[src/rtl/mc_control_unit_pkg.sv]
// Shared types and constants for the multicycle RV32I control unit.
package mc_ctrl_pkg;

  typedef enum logic [4:0] {
    S_FETCH    = 5'd0,
    S_DECODE   = 5'd1,
    S_MEM_ADR  = 5'd2,
    S_MEM_RD   = 5'd3,
    S_MEM_WR   = 5'd4,
    S_MEM_WB   = 5'd5,
    S_EXEC_R   = 5'd6,
    S_EXEC_I   = 5'd7,
    S_JALR_ADR = 5'd8,
    S_JUMP     = 5'd9,
    S_LUI      = 5'd10,
    S_ALU_WB   = 5'd11,
    S_BRANCH   = 5'd12,
    S_TRAP     = 5'd13
  } state_t;

  localparam logic [6:0] OP_LW    = 7'b0000011;
  localparam logic [6:0] OP_SW    = 7'b0100011;
  localparam logic [6:0] OP_R     = 7'b0110011;
  localparam logic [6:0] OP_I     = 7'b0010011;
  localparam logic [6:0] OP_B     = 7'b1100011;
  localparam logic [6:0] OP_JAL   = 7'b1101111;
  localparam logic [6:0] OP_JALR  = 7'b1100111;
  localparam logic [6:0] OP_LUI   = 7'b0110111;
  localparam logic [6:0] OP_AUIPC = 7'b0010111;

  typedef enum logic [1:0] {
    SRCA_PC     = 2'b00,
    SRCA_RS1    = 2'b01,
    SRCA_OLD_PC = 2'b10,
    SRCA_ZERO   = 2'b11
  } src_a_t;

  typedef enum logic [1:0] {
    SRCB_RS2  = 2'b00,
    SRCB_FOUR = 2'b01,
    SRCB_IMM  = 2'b10
  } src_b_t;

  typedef enum logic [1:0] {
    RES_ALU_OUT = 2'b00,
    RES_MEM     = 2'b01,
    RES_ALU     = 2'b10
  } result_src_t;

  localparam logic [3:0] ALU_ADD = 4'b0000;

  typedef enum logic [1:0] {
    ALU_CLS_ADD = 2'b00,
    ALU_CLS_R   = 2'b01,
    ALU_CLS_I   = 2'b10
  } alu_cls_t;

  function automatic state_t decode_next(input logic [6:0] op, input bit trap_en);
    state_t nxt;
    case (op)
      OP_LW, OP_SW: nxt = S_MEM_ADR;
      OP_R:         nxt = S_EXEC_R;
      OP_I:         nxt = S_EXEC_I;
      OP_JAL:       nxt = S_JUMP;
      OP_JALR:      nxt = S_JALR_ADR;
      OP_B:         nxt = S_BRANCH;
      OP_LUI:       nxt = S_LUI;
      OP_AUIPC:     nxt = S_ALU_WB;
      default:      nxt = trap_en ? S_TRAP : S_FETCH;
    endcase
    return nxt;
  endfunction

endpackage

[src/rtl/mc_control_unit_if.sv]
// Memory request/ready handshake between the control unit and memory.
interface mc_control_unit_if;
  logic mem_req;
  logic mem_write;
  logic instruction_or_data;
  logic mem_ready;

  modport master (output mem_req, output mem_write, output instruction_or_data, input mem_ready);
  modport slave  (input mem_req, input mem_write, input instruction_or_data, output mem_ready);
endinterface

[src/rtl/mc_control_unit_alu_decoder.sv]
// Combinational ALU operation decode from state class and funct fields.
module mc_alu_decoder
  import mc_ctrl_pkg::*;
#(
  parameter int unsigned ALU_CTRL_W = 4
) (
  input  alu_cls_t              cls,
  input  logic [2:0]            funct3,
  input  logic                  funct7_5,
  output logic [ALU_CTRL_W-1:0] alu_control
);

  logic [3:0] code;

  always_comb begin
    code = ALU_ADD;
    case (cls)
      ALU_CLS_R: code = {funct7_5, funct3};
      // funct7[5] is immediate data for I-type except the shifts, so ADDI never becomes SUB
      ALU_CLS_I: code = (funct3 == 3'b101) ? {funct7_5, funct3} : {1'b0, funct3};
      default:   code = ALU_ADD;
    endcase
    alu_control = ALU_CTRL_W'(code);
  end

endmodule

[src/rtl/mc_control_unit.sv]
// Multicycle RV32I control FSM: sequences fetch/decode/execute/memory/writeback.
module mc_control_unit
  import mc_ctrl_pkg::*;
#(
  parameter bit          MEM_HANDSHAKE = 1'b1,
  parameter bit          TRAP_EN       = 1'b1,
  parameter int unsigned ALU_CTRL_W    = 4
) (
  input  logic                  clk,
  input  logic                  reset,
  input  logic [6:0]            opcode,
  input  logic [2:0]            funct3,
  input  logic [6:0]            funct7,
  input  logic                  branch_taken,
  mc_control_unit_if.master     mem,
  output logic                  ir_write,
  output logic                  pc_write,
  output logic                  reg_write,
  output logic [1:0]            result_src,
  output logic [1:0]            alu_src_a,
  output logic [1:0]            alu_src_b,
  output logic [2:0]            branch_type,
  output logic [ALU_CTRL_W-1:0] alu_control,
  output logic                  illegal_insn,
  output logic [4:0]            current_state
);

  state_t   state, state_next;
  logic     rdy;
  logic     req_c, wr_c, iod_c, irw_c, pcw_c, rw_c, ill_c;
  logic [1:0] res_c, a_c, b_c;
  logic [2:0] bt_c;
  alu_cls_t cls_c;
  logic [ALU_CTRL_W-1:0] alu_c;
  logic [5:0] unused_funct7;

  assign unused_funct7 = {funct7[6], funct7[4:0]};
  assign rdy = MEM_HANDSHAKE ? mem.mem_ready : 1'b1;

  mc_alu_decoder #(.ALU_CTRL_W(ALU_CTRL_W)) u_alu_dec (
    .cls         (cls_c),
    .funct3      (funct3),
    .funct7_5    (funct7[5]),
    .alu_control (alu_c)
  );

  always_ff @(posedge clk) begin
    if (reset) state <= S_FETCH;
    else       state <= state_next;
  end

  always_comb begin
    state_next = state;
    req_c = 1'b0; wr_c = 1'b0; iod_c = 1'b0;
    irw_c = 1'b0; pcw_c = 1'b0; rw_c = 1'b0; ill_c = 1'b0;
    res_c = RES_ALU_OUT; a_c = SRCA_PC; b_c = SRCB_RS2;
    bt_c  = 3'b000; cls_c = ALU_CLS_ADD;
    case (state)
      S_FETCH: begin
        req_c = 1'b1; b_c = SRCB_FOUR; res_c = RES_ALU;
        irw_c = rdy; pcw_c = rdy;
        if (rdy) state_next = S_DECODE;
      end
      S_DECODE: begin
        a_c = SRCA_OLD_PC; b_c = SRCB_IMM;
        state_next = decode_next(opcode, TRAP_EN);
      end
      S_MEM_ADR: begin
        a_c = SRCA_RS1; b_c = SRCB_IMM;
        state_next = (opcode == OP_LW) ? S_MEM_RD : S_MEM_WR;
      end
      S_MEM_RD: begin
        req_c = 1'b1; iod_c = 1'b1;
        if (rdy) state_next = S_MEM_WB;
      end
      S_MEM_WR: begin
        req_c = 1'b1; wr_c = 1'b1; iod_c = 1'b1;
        if (rdy) state_next = S_FETCH;
      end
      S_MEM_WB: begin
        res_c = RES_MEM; rw_c = 1'b1;
        state_next = S_FETCH;
      end
      S_EXEC_R: begin
        a_c = SRCA_RS1; b_c = SRCB_RS2; cls_c = ALU_CLS_R;
        state_next = S_ALU_WB;
      end
      S_EXEC_I: begin
        a_c = SRCA_RS1; b_c = SRCB_IMM; cls_c = ALU_CLS_I;
        state_next = S_ALU_WB;
      end
      S_JALR_ADR: begin
        a_c = SRCA_RS1; b_c = SRCB_IMM;
        state_next = S_JUMP;
      end
      S_JUMP: begin
        // PC loads the target held in alu_out while the ALU forms old_pc+4 for rd
        a_c = SRCA_OLD_PC; b_c = SRCB_FOUR; res_c = RES_ALU_OUT; pcw_c = 1'b1;
        state_next = S_ALU_WB;
      end
      S_LUI: begin
        a_c = SRCA_ZERO; b_c = SRCB_IMM;
        state_next = S_ALU_WB;
      end
      S_ALU_WB: begin
        res_c = RES_ALU_OUT; rw_c = 1'b1;
        state_next = S_FETCH;
      end
      S_BRANCH: begin
        a_c = SRCA_RS1; b_c = SRCB_RS2; bt_c = funct3;
        res_c = RES_ALU_OUT; pcw_c = branch_taken;
        state_next = S_FETCH;
      end
      S_TRAP: begin
        ill_c = 1'b1;
        state_next = S_TRAP;
      end
      default: state_next = S_FETCH;
    endcase
  end

  // Outputs are held at zero throughout reset so no PC/IR write leaks out.
  always_comb begin
    if (reset) begin
      mem.mem_req = 1'b0; mem.mem_write = 1'b0; mem.instruction_or_data = 1'b0;
      ir_write = 1'b0; pc_write = 1'b0; reg_write = 1'b0;
      result_src = 2'b00; alu_src_a = 2'b00; alu_src_b = 2'b00;
      branch_type = 3'b000; alu_control = '0; illegal_insn = 1'b0;
      current_state = S_FETCH;
    end else begin
      mem.mem_req = req_c; mem.mem_write = wr_c; mem.instruction_or_data = iod_c;
      ir_write = irw_c; pc_write = pcw_c; reg_write = rw_c;
      result_src = res_c; alu_src_a = a_c; alu_src_b = b_c;
      branch_type = bt_c;
      alu_control = (cls_c == ALU_CLS_ADD) ? '0 : alu_c;
      illegal_insn = ill_c;
      current_state = state;
    end
  end

endmodule

[src/flat_wrapper.sv]
// flat-port wrapper written by rule: the top's interface ports become plain ports
module mc_control_unit_flat import mc_ctrl_pkg::*;
#(
  parameter bit          MEM_HANDSHAKE = 1'b1,
  parameter bit          TRAP_EN       = 1'b1,
  parameter int unsigned ALU_CTRL_W    = 4
)
  (clk, reset, opcode, funct3, funct7, branch_taken, ir_write, pc_write, reg_write, result_src, alu_src_a, alu_src_b, branch_type, alu_control, illegal_insn, current_state, mem_mem_req, mem_mem_write, mem_instruction_or_data, mem_mem_ready);
  mc_control_unit_if mem_i ();
  input  logic clk;
  input  logic reset;
  input  logic [6:0] opcode;
  input  logic [2:0] funct3;
  input  logic [6:0] funct7;
  input  logic branch_taken;
  output logic ir_write;
  output logic pc_write;
  output logic reg_write;
  output logic [1:0] result_src;
  output logic [1:0] alu_src_a;
  output logic [1:0] alu_src_b;
  output logic [2:0] branch_type;
  output logic [ALU_CTRL_W-1:0] alu_control;
  output logic illegal_insn;
  output logic [4:0] current_state;
  output wire logic [$bits(mem_i.mem_req)-1:0] mem_mem_req;
  output wire logic [$bits(mem_i.mem_write)-1:0] mem_mem_write;
  output wire logic [$bits(mem_i.instruction_or_data)-1:0] mem_instruction_or_data;
  input wire logic [$bits(mem_i.mem_ready)-1:0] mem_mem_ready;
  assign mem_mem_req = mem_i.mem_req;
  assign mem_mem_write = mem_i.mem_write;
  assign mem_instruction_or_data = mem_i.instruction_or_data;
  assign mem_i.mem_ready = mem_mem_ready;
  mc_control_unit #(.MEM_HANDSHAKE(MEM_HANDSHAKE), .TRAP_EN(TRAP_EN), .ALU_CTRL_W(ALU_CTRL_W)) u_core (.clk(clk), .reset(reset), .opcode(opcode), .funct3(funct3), .funct7(funct7), .branch_taken(branch_taken), .mem(mem_i), .ir_write(ir_write), .pc_write(pc_write), .reg_write(reg_write), .result_src(result_src), .alu_src_a(alu_src_a), .alu_src_b(alu_src_b), .branch_type(branch_type), .alu_control(alu_control), .illegal_insn(illegal_insn), .current_state(current_state));
endmodule
[config.mk]
export PLATFORM = asap7
export DESIGN_NAME = mc_control_unit_flat
export DESIGN_NICKNAME = d
export VERILOG_FILES = /design/src/rtl/mc_control_unit_pkg.sv /design/src/rtl/mc_control_unit_if.sv /design/src/rtl/mc_control_unit_alu_decoder.sv /design/src/rtl/mc_control_unit.sv /design/src/flat_wrapper.sv
export SDC_FILE = /design/constraint.sdc
export NUM_CORES = 1
export LEC_CHECK = 0
export BUFFER_PORTS_ARGS = -buffer_cell BUFx2_ASAP7_75t_R
export CAP_MARGIN = 20
export CORE_ASPECT_RATIO = 0.75
export CORE_MARGIN = 1
export CORE_UTILIZATION = 45
export CORNER = BC
export CTS_CLUSTER_DIAMETER = 15
export CTS_CLUSTER_SIZE = 40
export DETAILED_ROUTE_END_ITERATION = 8
export PLACE_DENSITY = 0.89
export SLEW_MARGIN = 20
export SYNTH_ARGS = -nofsm -noshare
export SYNTH_HDL_FRONTEND = slang
export SYNTH_SLANG_ARGS = --single-unit
[constraint.sdc]
# times in ps, capacitances in fF
create_clock -name clk -period 300 [get_ports clk]
set_input_delay 90 -clock clk [delete_from_list [all_inputs] [get_ports clk]]
set_output_delay 90 -clock clk [all_outputs]
set_load 5 [all_outputs]
==> metrics, run 1 <==
fillers 146; cts bufs inserted 3; H-tree levels 1; clk slew on worst S/H paths 7 ps; drt pass-1 iters 2; Final Setup Violations 0; Pwr Total 0.392 mW; Die Area 50.4 µm²; Max Slew Vio Count 0; Antenna diodes 0; WL M4 37 µm; final antenna-violating net count 0; # IOs 46; Power Density 25800 mW/mm²; drt drc 0; GRT overflow 0; hold_buf cts 0; clk sinks 4; pin count of the biggest net entering global routing 21; Worst Tran Pin Value 66.0 ps; CP arrival 201 ps; Lkg Pwr 10.1 nW; Yosys warning count 1; post-DR wirelength/cell 1.54 µm; Placed Cells 181; Final HPWL DP 242 µm; setup TNS 0 ps; Initial Util 0.462; crit start category input pin; Syn Inst Count 113; Layout Nets 175; final non-filler cell total 184; period utilization 0.970; RSZ-0062 raised after global routing no; largest registers u_core.state x4; Final Hold Fails 0; WHS 86.4 ps; Reg area 1.17 µm²; postcts setup bufs 0; max reg flops 4; Post-Place Worst Slack 10.7 ps; worst skew pair latency 25 ps; M3 wire length 138 µm; most frequent cell after synthesis AND2x2; area share of the largest cell type after synthesis 0.113; Netlist cell types 29; number of synthesized register bits 4; crit path capture type primary output; Layout area overhead 30.0%; Cell Area, Placed 14.9 µm²; Syn Area/Cell 0.103 µm²; die height 6.41 µm; outcome finished, final reports clean; Clock Path Buffers 2; Post-synth top cells AND2x2, AND3x1, INVx1, NOR2x1, OA21x2; Total GRT Usage 0.0709; die width 7.88 µm; slew margin rel. 0.794; row cnt 16; sequential-to-total area share from yosys stat 0.100; Most used DFF post-synth DFFHQNx1; Post-Route WL 284 µm; Achievable Freq 3440 MHz; area of the multi-input gates 8.92 µm²; share of layout cells above drive strength 1 0.539; cell taking the most area after synthesis AND2x2; Vias 1187; Via density 6.45; Worst Skew 0.877 ps; CTS tree done; Setup CP Type input pin to primary output; largest reg by FF count u_core.state; # port buffers 38; Mapped Area 11.6 µm²; final core area utilization 0.601; max capacitance violation total 0; first-pass GRT wire length 468 µm; PnR worst setup slack 8.99 ps; Finished Cell Area 15.1 µm²; crit path max fanout 6; async set-reset flop share out of synthesis 0; DRT iter0 DRCs 32; cts repair resizes 0; HP Class register to register; Tmin final 291 ps; syn nets 134; Final GP Congestion 0.481; largest cells by area after synthesis AND2x2, DFFHQNx1, AND3x1; Worst VDD drop 0.0114 V; vias in the first global route 1125; core area 25.2 µm²; Highest Signal Layer M5; DRT M2 WL 95 µm; WP data required 210 ps; Root Buffer BUFx2
==> where the power goes <==
part           internal, mW  total (mW)  switching (mW)
combinational         0.142       0.317           0.175
clock                0.0131      0.0205         0.00738
sequential           0.0376      0.0540          0.0164
total                 0.193       0.392           0.198
==> critical path: stages <==
cell	delay [ps]
BUFx2	18
INVx1	20
AND4x1	30
AO32x1	21
BUFx2	20
==> cell type report <==
cell class | count | share of cell area
Inverter | 12 | 0.0375
Clock buffer | 3 | 0.0144
Multi-Input combinational cell | 88 | 0.589
Tie cell | 1 | 0.00289
Tap cell | 32 | 0.0616
Timing Repair Buffer | 44 | 0.218
Sequential cell | 4 | 0.0770
==> routing by layer <==
metal  up-vias  GRT usage
M1         474          -
M6           0          0
M7           -          0
M2         589      0.154
M3         102      0.147
M4          22     0.0231
M5           0     0.0190
==> path summary, 6_finish.rpt <==
| kind | to | cells past startpoint | from | slack, ps |
|---|---|---|---|---|
| setup / recovery | pc_write | 5 | reset | 9 |
| hold / removal | u_core.state[2] | 3 | u_core.state[2] | 86 |
| setup reg to reg | u_core.state[3] | 5 | u_core.state[2] | 125 |
| hold reg to reg | u_core.state[2] | 3 | u_core.state[2] | 86 |
==> layout by cell type, fill, tap and decap left out, types with 2 or more instances in the layout <==
cell type / Yosys / routed
NAND2x1: 5 / 5
OA211x2: 2 / 2
NOR2x1: 10 / 10
BUFx2: 3 / 41
DFFHQNx1: 4 / 4
AOI211x1: 4 / 4
AND3x1: 13 / 13
BUFx3: 0 / 6
OA21x2: 8 / 8
INVx1: 10 / 10
OR3x1: 2 / 2
OR4x1: 5 / 5
AND4x1: 4 / 4
AND2x2: 15 / 15
AO21x1: 7 / 7
XNOR2x2: 2 / 2
AO32x1: 2 / 2
==> cell families (layout without fill, tap and decap cells) <==
| logic type | count (synthesis) | after routing | synth area share |
|---|---|---|---|
| buffers and inverters | 20 | 59 | 0.130 |
| other | 1 | 1 | 0.00375 |
| AOI/OAI and AO/OA | 26 | 26 | 0.258 |
| xor gates and xnor gates | 3 | 3 | 0.0413 |
| DFF | 4 | 4 | 0.100 |
| and+or+nand+nor | 59 | 59 | 0.467 |
Power figures use the tool's default switching activity.
==> inputs of run 2 (changes only) <==
- ABC_AREA: unset -> 1
- SLEW_MARGIN: 20 -> unset
==> metrics, run 2 <==
area of the multi-input gates 9.67 µm² (+8.3%); drt pass-1 iters 2 (unchanged); Via density 6.12 (-5.2%); Max Slew Vio Count 0 (unchanged); drt drc 0 (unchanged); M3 wire length 130 µm (-5.8%); Seq pwr share 0.146 (+0.008); Yosys warning count 1 (unchanged); Clock Path Buffers 2 (unchanged); Reg area 1.18 µm² (+1.2%); H-tree levels 1 (unchanged); HP Class register to register; GRT overflow 0 (unchanged); Power Density 22100 mW/mm² (-15%); number of synthesized register bits 4 (unchanged); first-pass GRT wire length 476 µm (+1.7%); most frequent cells in the layout BUFx2, NOR2x1, AOI21x1; crit path max fanout 5 (-1); Lkg Pwr 10.2 nW (+1.3%); Most used DFF post-synth DFFHQNx1; largest cells by area after synthesis NOR2x1, AOI21x1, DFFHQNx1; outcome finished, final reports clean; Setup CP Type register to primary output; crit-path most repeated cell AO21x1; Final HPWL DP 256 µm (+5.8%); Die Area 51.6 µm² (+2.2%); cts bufs inserted 3 (unchanged); internal power 0.148 mW (-23%); Post-synth top cells NOR2x1, AOI21x1, AND3x1, INVx1, NAND2x1; Cell Area, Placed 15.7 µm² (+5.5%); largest registers u_core.state x4; cell taking the most area after synthesis NOR2x1; crit path capture type primary output; postcts setup bufs 0 (unchanged); # port buffers 38 (unchanged); max reg flops 4 (unchanged); syn nets 139 (+3.7%); pin count of the biggest net entering global routing 14 (-33%); CTS tree done; Worst Tran Pin Value 55.1 ps (-10.9 ps); Root Buffer BUFx2; Initial Util 0.468 (+0.00581); clk slew on worst S/H paths 7 ps (about the same); Mapped Area 12.0 µm² (+3.1%); final core area utilization 0.623 (+0.0215); Worst Skew 0.793 ps (-0.0839 ps); Layout area overhead 33.0%; WP data required 210 ps (about the same); Pwr Total 0.353 mW (-9.9%); share of layout cells above drive strength 1 0.459 (-0.0804); row cnt 16 (unchanged); sw frac 0.580 (+0.0729); largest reg by FF count u_core.state; Netlist cell types 22 (-24%); DRT M2 WL 97 µm (+2.1%); vias in the first global route 1113 (-1.1%); CP arrival 202 ps (about the same); Final Hold Fails 0 (unchanged); clock power share 0.060 (+0.008); die height 6.48 µm (+1.1%); Final Setup Violations 0 (unchanged); DRT iter0 DRCs 11 (-66%); Worst VDD drop 0.00408 V (-64%); core area 25.7 µm² (+1.9%); Achievable Freq 3420 MHz (-0.39%); Finished Cell Area 16.0 µm² (+5.5%); setup TNS 0 ps (unchanged); area share of the largest cell type after synthesis 0.153 (+0.0403); Syn Area/Cell 0.102 µm² (-1.2%); most frequent cell after synthesis NOR2x1; Antenna diodes 0 (unchanged); fillers 140 (-4.1%); slew margin rel. 0.828 (+0.0341); die width 7.97 µm (+1.2%); Tmin final 292 ps (+1.15 ps); crit start category register; max capacitance violation total 0 (unchanged); NetSw 0.205 mW (+3.1%); Post-Route WL 285 µm (+0.35%); Vias 1168 (-1.6%); worst skew pair latency 25 ps (about the same); combinational power share 0.793 (-0.017); RSZ-0062 raised after global routing no; CP Cell Sequence INVx3 -> NAND2x1 -> NOR2x1 -> AO21x1 -> AO21x1 -> BUFx2; slowest CP cell DFFHQNx1; most common cell after layout, fill and taps aside BUFx2; Syn Inst Count 118 (+4.4%); clk sinks 4 (unchanged); final antenna-violating net count 0 (unchanged); sequential-to-total area share from yosys stat 0.0971 (-0.00304); post-DR wirelength/cell 1.49 µm (-3.3%); Final GP Congestion 0.483 (+0.35%); Layout Nets 182 (+4.0%); Total GRT Usage 0.0730 (+0.00217); period utilization 0.974 (+0.00384); WL M4 34 µm (-8.1%); async set-reset flop share out of synthesis 0 (unchanged); slowest stage delay, CP 57 ps (+28 ps); # IOs 46 (unchanged)
[run 2: area by class of cell]
type                       instances  share of cell area
tap                               32              0.0584
inverter                          15              0.0511
timing repair buffer              42               0.195
sequential                         4              0.0739
clock buffer                       3              0.0137
multi-input combinational         94               0.605
tie                                1             0.00274
[run 2: final timing paths]
path	start	slack (ps)	cells after the start	end
min reg2reg	u_core.state[2]	75	3	u_core.state[2]
max	u_core.state[2]	8	6	pc_write
max reg2reg	u_core.state[1]	123	8	u_core.state[2]
min	u_core.state[2]	75	3	u_core.state[2]
[run 2: worst max-delay path: cells and delay by family (launching register included)]
family	cells	cell delay, ps
AOI/OAI and AO/OA	2	36
buffers and inverters	2	37
DFF	1	57
and+or+nand+nor	2	45
[run 2: power groups by stage]
stage                     sequential [mW]  combinational (mW)  clock (mW)
after global placement             0.0514               0.274           0
after floorplan                    0.0571               0.220           0
final                              0.0516               0.280      0.0213
after CTS                          0.0512               0.280      0.0213
after detailed placement           0.0516               0.279           0
after global routing               0.0525               0.290      0.0222
[run 2: kinds of logic after synthesis]
logic type / count (synthesis) / share of synthesized area
buf+inv: 19 / 0.0947
flops: 4 / 0.0971
simple gates: 60 / 0.498
compound gates: 34 / 0.307
other cells: 1 / 0.00364
[run 2: stage by stage]
| step | setup WS, ps | std cells | hold WS [ps] |
|---|---|---|---|
| CTS | 7.07 | 191 | 74.6 |
| global route | 2.14 | 191 | 77.1 |
| detailed placement | 22.5 | 188 | 73.9 |
| finish | 7.83 | 191 | 75.5 |
| floorplan | 10.1 | 118 | 66.2 |
| global placement | 23.9 | 188 | 71.9 |
[run 2: timing repair]
action | 4_1_cts | 5_1_grt
hold buffers | 0 | 0
gates resized for setup | 0 | 1
endpoints found under the setup margin | 0 | 1
[run 2: layer usage]
| layer | up-vias | global-route usage | part of all wire |
|---|---|---|---|
| M3 | 83 | 0.142 | 0.46 |
| M6 | 0 | 0 | 0 |
| M2 | 585 | 0.152 | 0.34 |
| M4 | 31 | 0.0293 | 0.12 |
| M7 | - | 0 | 0 |
| M5 | 0 | 0.0361 | 0.081 |
| M1 | 469 | - | - |
==> inputs of run 3 (changes only) <==
- PLACE_DENSITY: 0.89 -> 0.87
- SYNTH_HIERARCHICAL: unset -> 1
- SYNTH_MINIMUM_KEEP_SIZE: unset -> 0
==> metrics, run 3 <==
outcome finished, final reports clean; Mapped Area 13.9 µm² (+16%); CTS tree done; Yosys warning count 34 (+33); DRT M2 WL 106 µm (+9.3%); clk sinks 4 (unchanged); Final HPWL DP 281 µm (+9.8%); WL M4 42 µm (+24%); crit path capture type primary output; Final Setup Violations 0 (unchanged); cts bufs inserted 3 (unchanged); worst skew pair latency 25 ps (about the same); post-DR wirelength/cell 1.50 µm (+0.53%); Post-Route WL 327 µm (+15%); Final GP Congestion 0.470 (-2.6%); Lkg Pwr 12.3 nW (+20%); period utilization 0.974 (about the same); # IOs 46 (unchanged); Worst Tran Pin Value 49.7 ps (-5.40 ps); drt drc 0 (unchanged); slew margin rel. 0.845 (+0.0169); # port buffers 38 (unchanged); Cell Area, Placed 17.6 µm² (+12%); WHS 76.1 ps (+0.631 ps); Finished Cell Area 18.4 µm² (+15%); slowest CP cell DFFHQNx2; crit start category register; die height 6.81 µm (+5.2%); Via density 6.02 (-1.6%); setup TNS 0 ps (unchanged); sequential-to-total area share from yosys stat 0.0839 (-0.0131); share of layout cells above drive strength 1 0.440 (-0.0189); row cnt 17 (+1); CP Cell Sequence NOR2x2 -> AND2x2 -> XOR2x1 -> NAND2x2 -> NOR2x2 -> AND3x1 -> BUFx2; most frequent cells in the layout BUFx2, NOR2x1, INVx1; Critical path buffers and inverters 1 (-1); delay-heaviest family, CP simple AND/OR/NAND/NOR gates; Layout area overhead 32.1%; Vias 1312 (+12%); core area 29.2 µm² (+14%); DRT iter0 DRCs 18 (+7); number of synthesized register bits 4 (unchanged); Clock Path Buffers 2 (unchanged); RSZ-0062 raised after global routing no; Layout Nets 207 (+14%); M3 wire length 158 µm (+22%); Most used DFF post-synth DFFHQNx1; Total GRT Usage 0.0721 (-0.000977); Reg2Reg Setup Slack 108 ps (-15 ps); most common cell after layout, fill and taps aside BUFx2; Syn Inst Count 136 (+15%); HP Class register to register; final core area utilization 0.628 (+0.00489); area share of the largest cell type after synthesis 0.145 (-0.00811); Final Hold Fails 0 (unchanged); vias in the first global route 1267 (+14%); final antenna-violating net count 0 (unchanged); Highest Signal Layer M5; max capacitance violation total 0 (unchanged); Initial Util 0.475 (+0.00691); Root Buffer BUFx2; cell taking the most area after synthesis NOR2x1; Tmin final 292 ps (+0.0539 ps); clk slew on worst S/H paths 7 ps (about the same); Achievable Freq 3420 MHz (about the same); async set-reset flop share out of synthesis 0 (unchanged); Max Slew Vio Count 0 (unchanged); CP arrival 202 ps (about the same); largest reg by FF count u_core/state; area of the multi-input gates 11.1 µm² (+15%); largest registers u_core/state x4; Antenna diodes 0 (unchanged); pin count of the biggest net entering global routing 10 (-4); Post-synth top cells NOR2x1, INVx1, AND3x1, NAND2x1, AOI21x1; crit path max fanout 8 (+3); GRT overflow 0 (unchanged); Power Density 22700 mW/mm² (+2.8%); slowest stage delay, CP 55 ps (-2 ps); Reg area 1.20 µm² (+1.2%); Netlist cell types 28 (+27%); die width 8.42 µm (+5.6%); Setup CP Type register to primary output; first-pass GRT wire length 522 µm (+9.7%); Syn Area/Cell 0.102 µm² (+0.35%); WP data required 210 ps (about the same); largest cells by area after synthesis NOR2x1, AND3x1, NAND2x1; Worst VDD drop 0.00439 V (+7.6%); Die Area 57.3 µm² (+11%); max reg flops 4 (unchanged); most frequent cell after synthesis NOR2x1; crit-path most repeated cell NOR2x2; drt pass-1 iters 4 (+2); Worst Skew 0.745 ps (-0.0479 ps); fillers 164 (+17%); H-tree levels 1 (unchanged); syn nets 157 (+13%)
run 3: kinds of logic (layout without fill, tap and decap cells):
logic type	after synthesis	count (layout)	synth area share
compound gates	25	25	0.195
simple gates	80	80	0.590
buf+inv	25	73	0.115
other cells	1	1	0.00315
xor+xnor	1	1	0.0126
flops	4	4	0.0839
run 3: metal layers:
layer	vias to the layer above	GRT usage
M1	526	-
M2	660	0.142
M3	97	0.156
M4	29	0.0230
M5	0	0.0294
M6	0	0
M7	-	0
run 3: worst min-delay path: stages (launching register included):
cell      delay, ps
DFFHQNx1         41
BUFx3            19
INVx2            10
OAI21x1          10
AOI21x1           6
run 3: power breakdown:
part / leakage, nW / total, mW / switching [mW] / internal (mW)
sequential: 0.725 / 0.0566 / 0.0187 / 0.0379
combinational: 11.4 / 0.339 / 0.204 / 0.134
clock: 0.130 / 0.0212 / 0.00803 / 0.0131
total: 12.3 / 0.417 / 0.231 / 0.185
run 3: per-stage QoR:
stage	instances	setup WS, ps	total power, mW
2_1_floorplan	136	11.7	0.328
3_3_place_gp	210	22.5	0.371
3_5_place_dp	210	21.8	0.377
4_1_cts	215	2.57	0.406
5_1_grt	218	0.116	0.431
6_report	218	7.78	0.417
run 3: final timing paths:
kind / start / endpoint / cells past startpoint
worst max-delay path: u_core/state[0] / alu_control[3] / 7
worst min-delay path: u_core/state[2] / u_core/state[2] / 4
worst max register to register: u_core/state[1] / u_core/state[0] / 7
worst min register to register: u_core/state[2] / u_core/state[2] / 4
run 3: layout make-up:
cell class | instances | area share
Inverter | 21 | 0.0564
Timing Repair Buffer | 49 | 0.203
Multi-Input combinational cell | 106 | 0.607
Tie cell | 1 | 0.00238
Sequential cell | 4 | 0.0651
Tap cell | 34 | 0.0540
Clock buffer | 3 | 0.0119
run 3: repair_timing:
item,CTS,global route
endpoints found under the setup margin,4,5
hold buffers,0,0
setup buffers,2,3
pin swaps,1,1
gates resized for setup,2,1
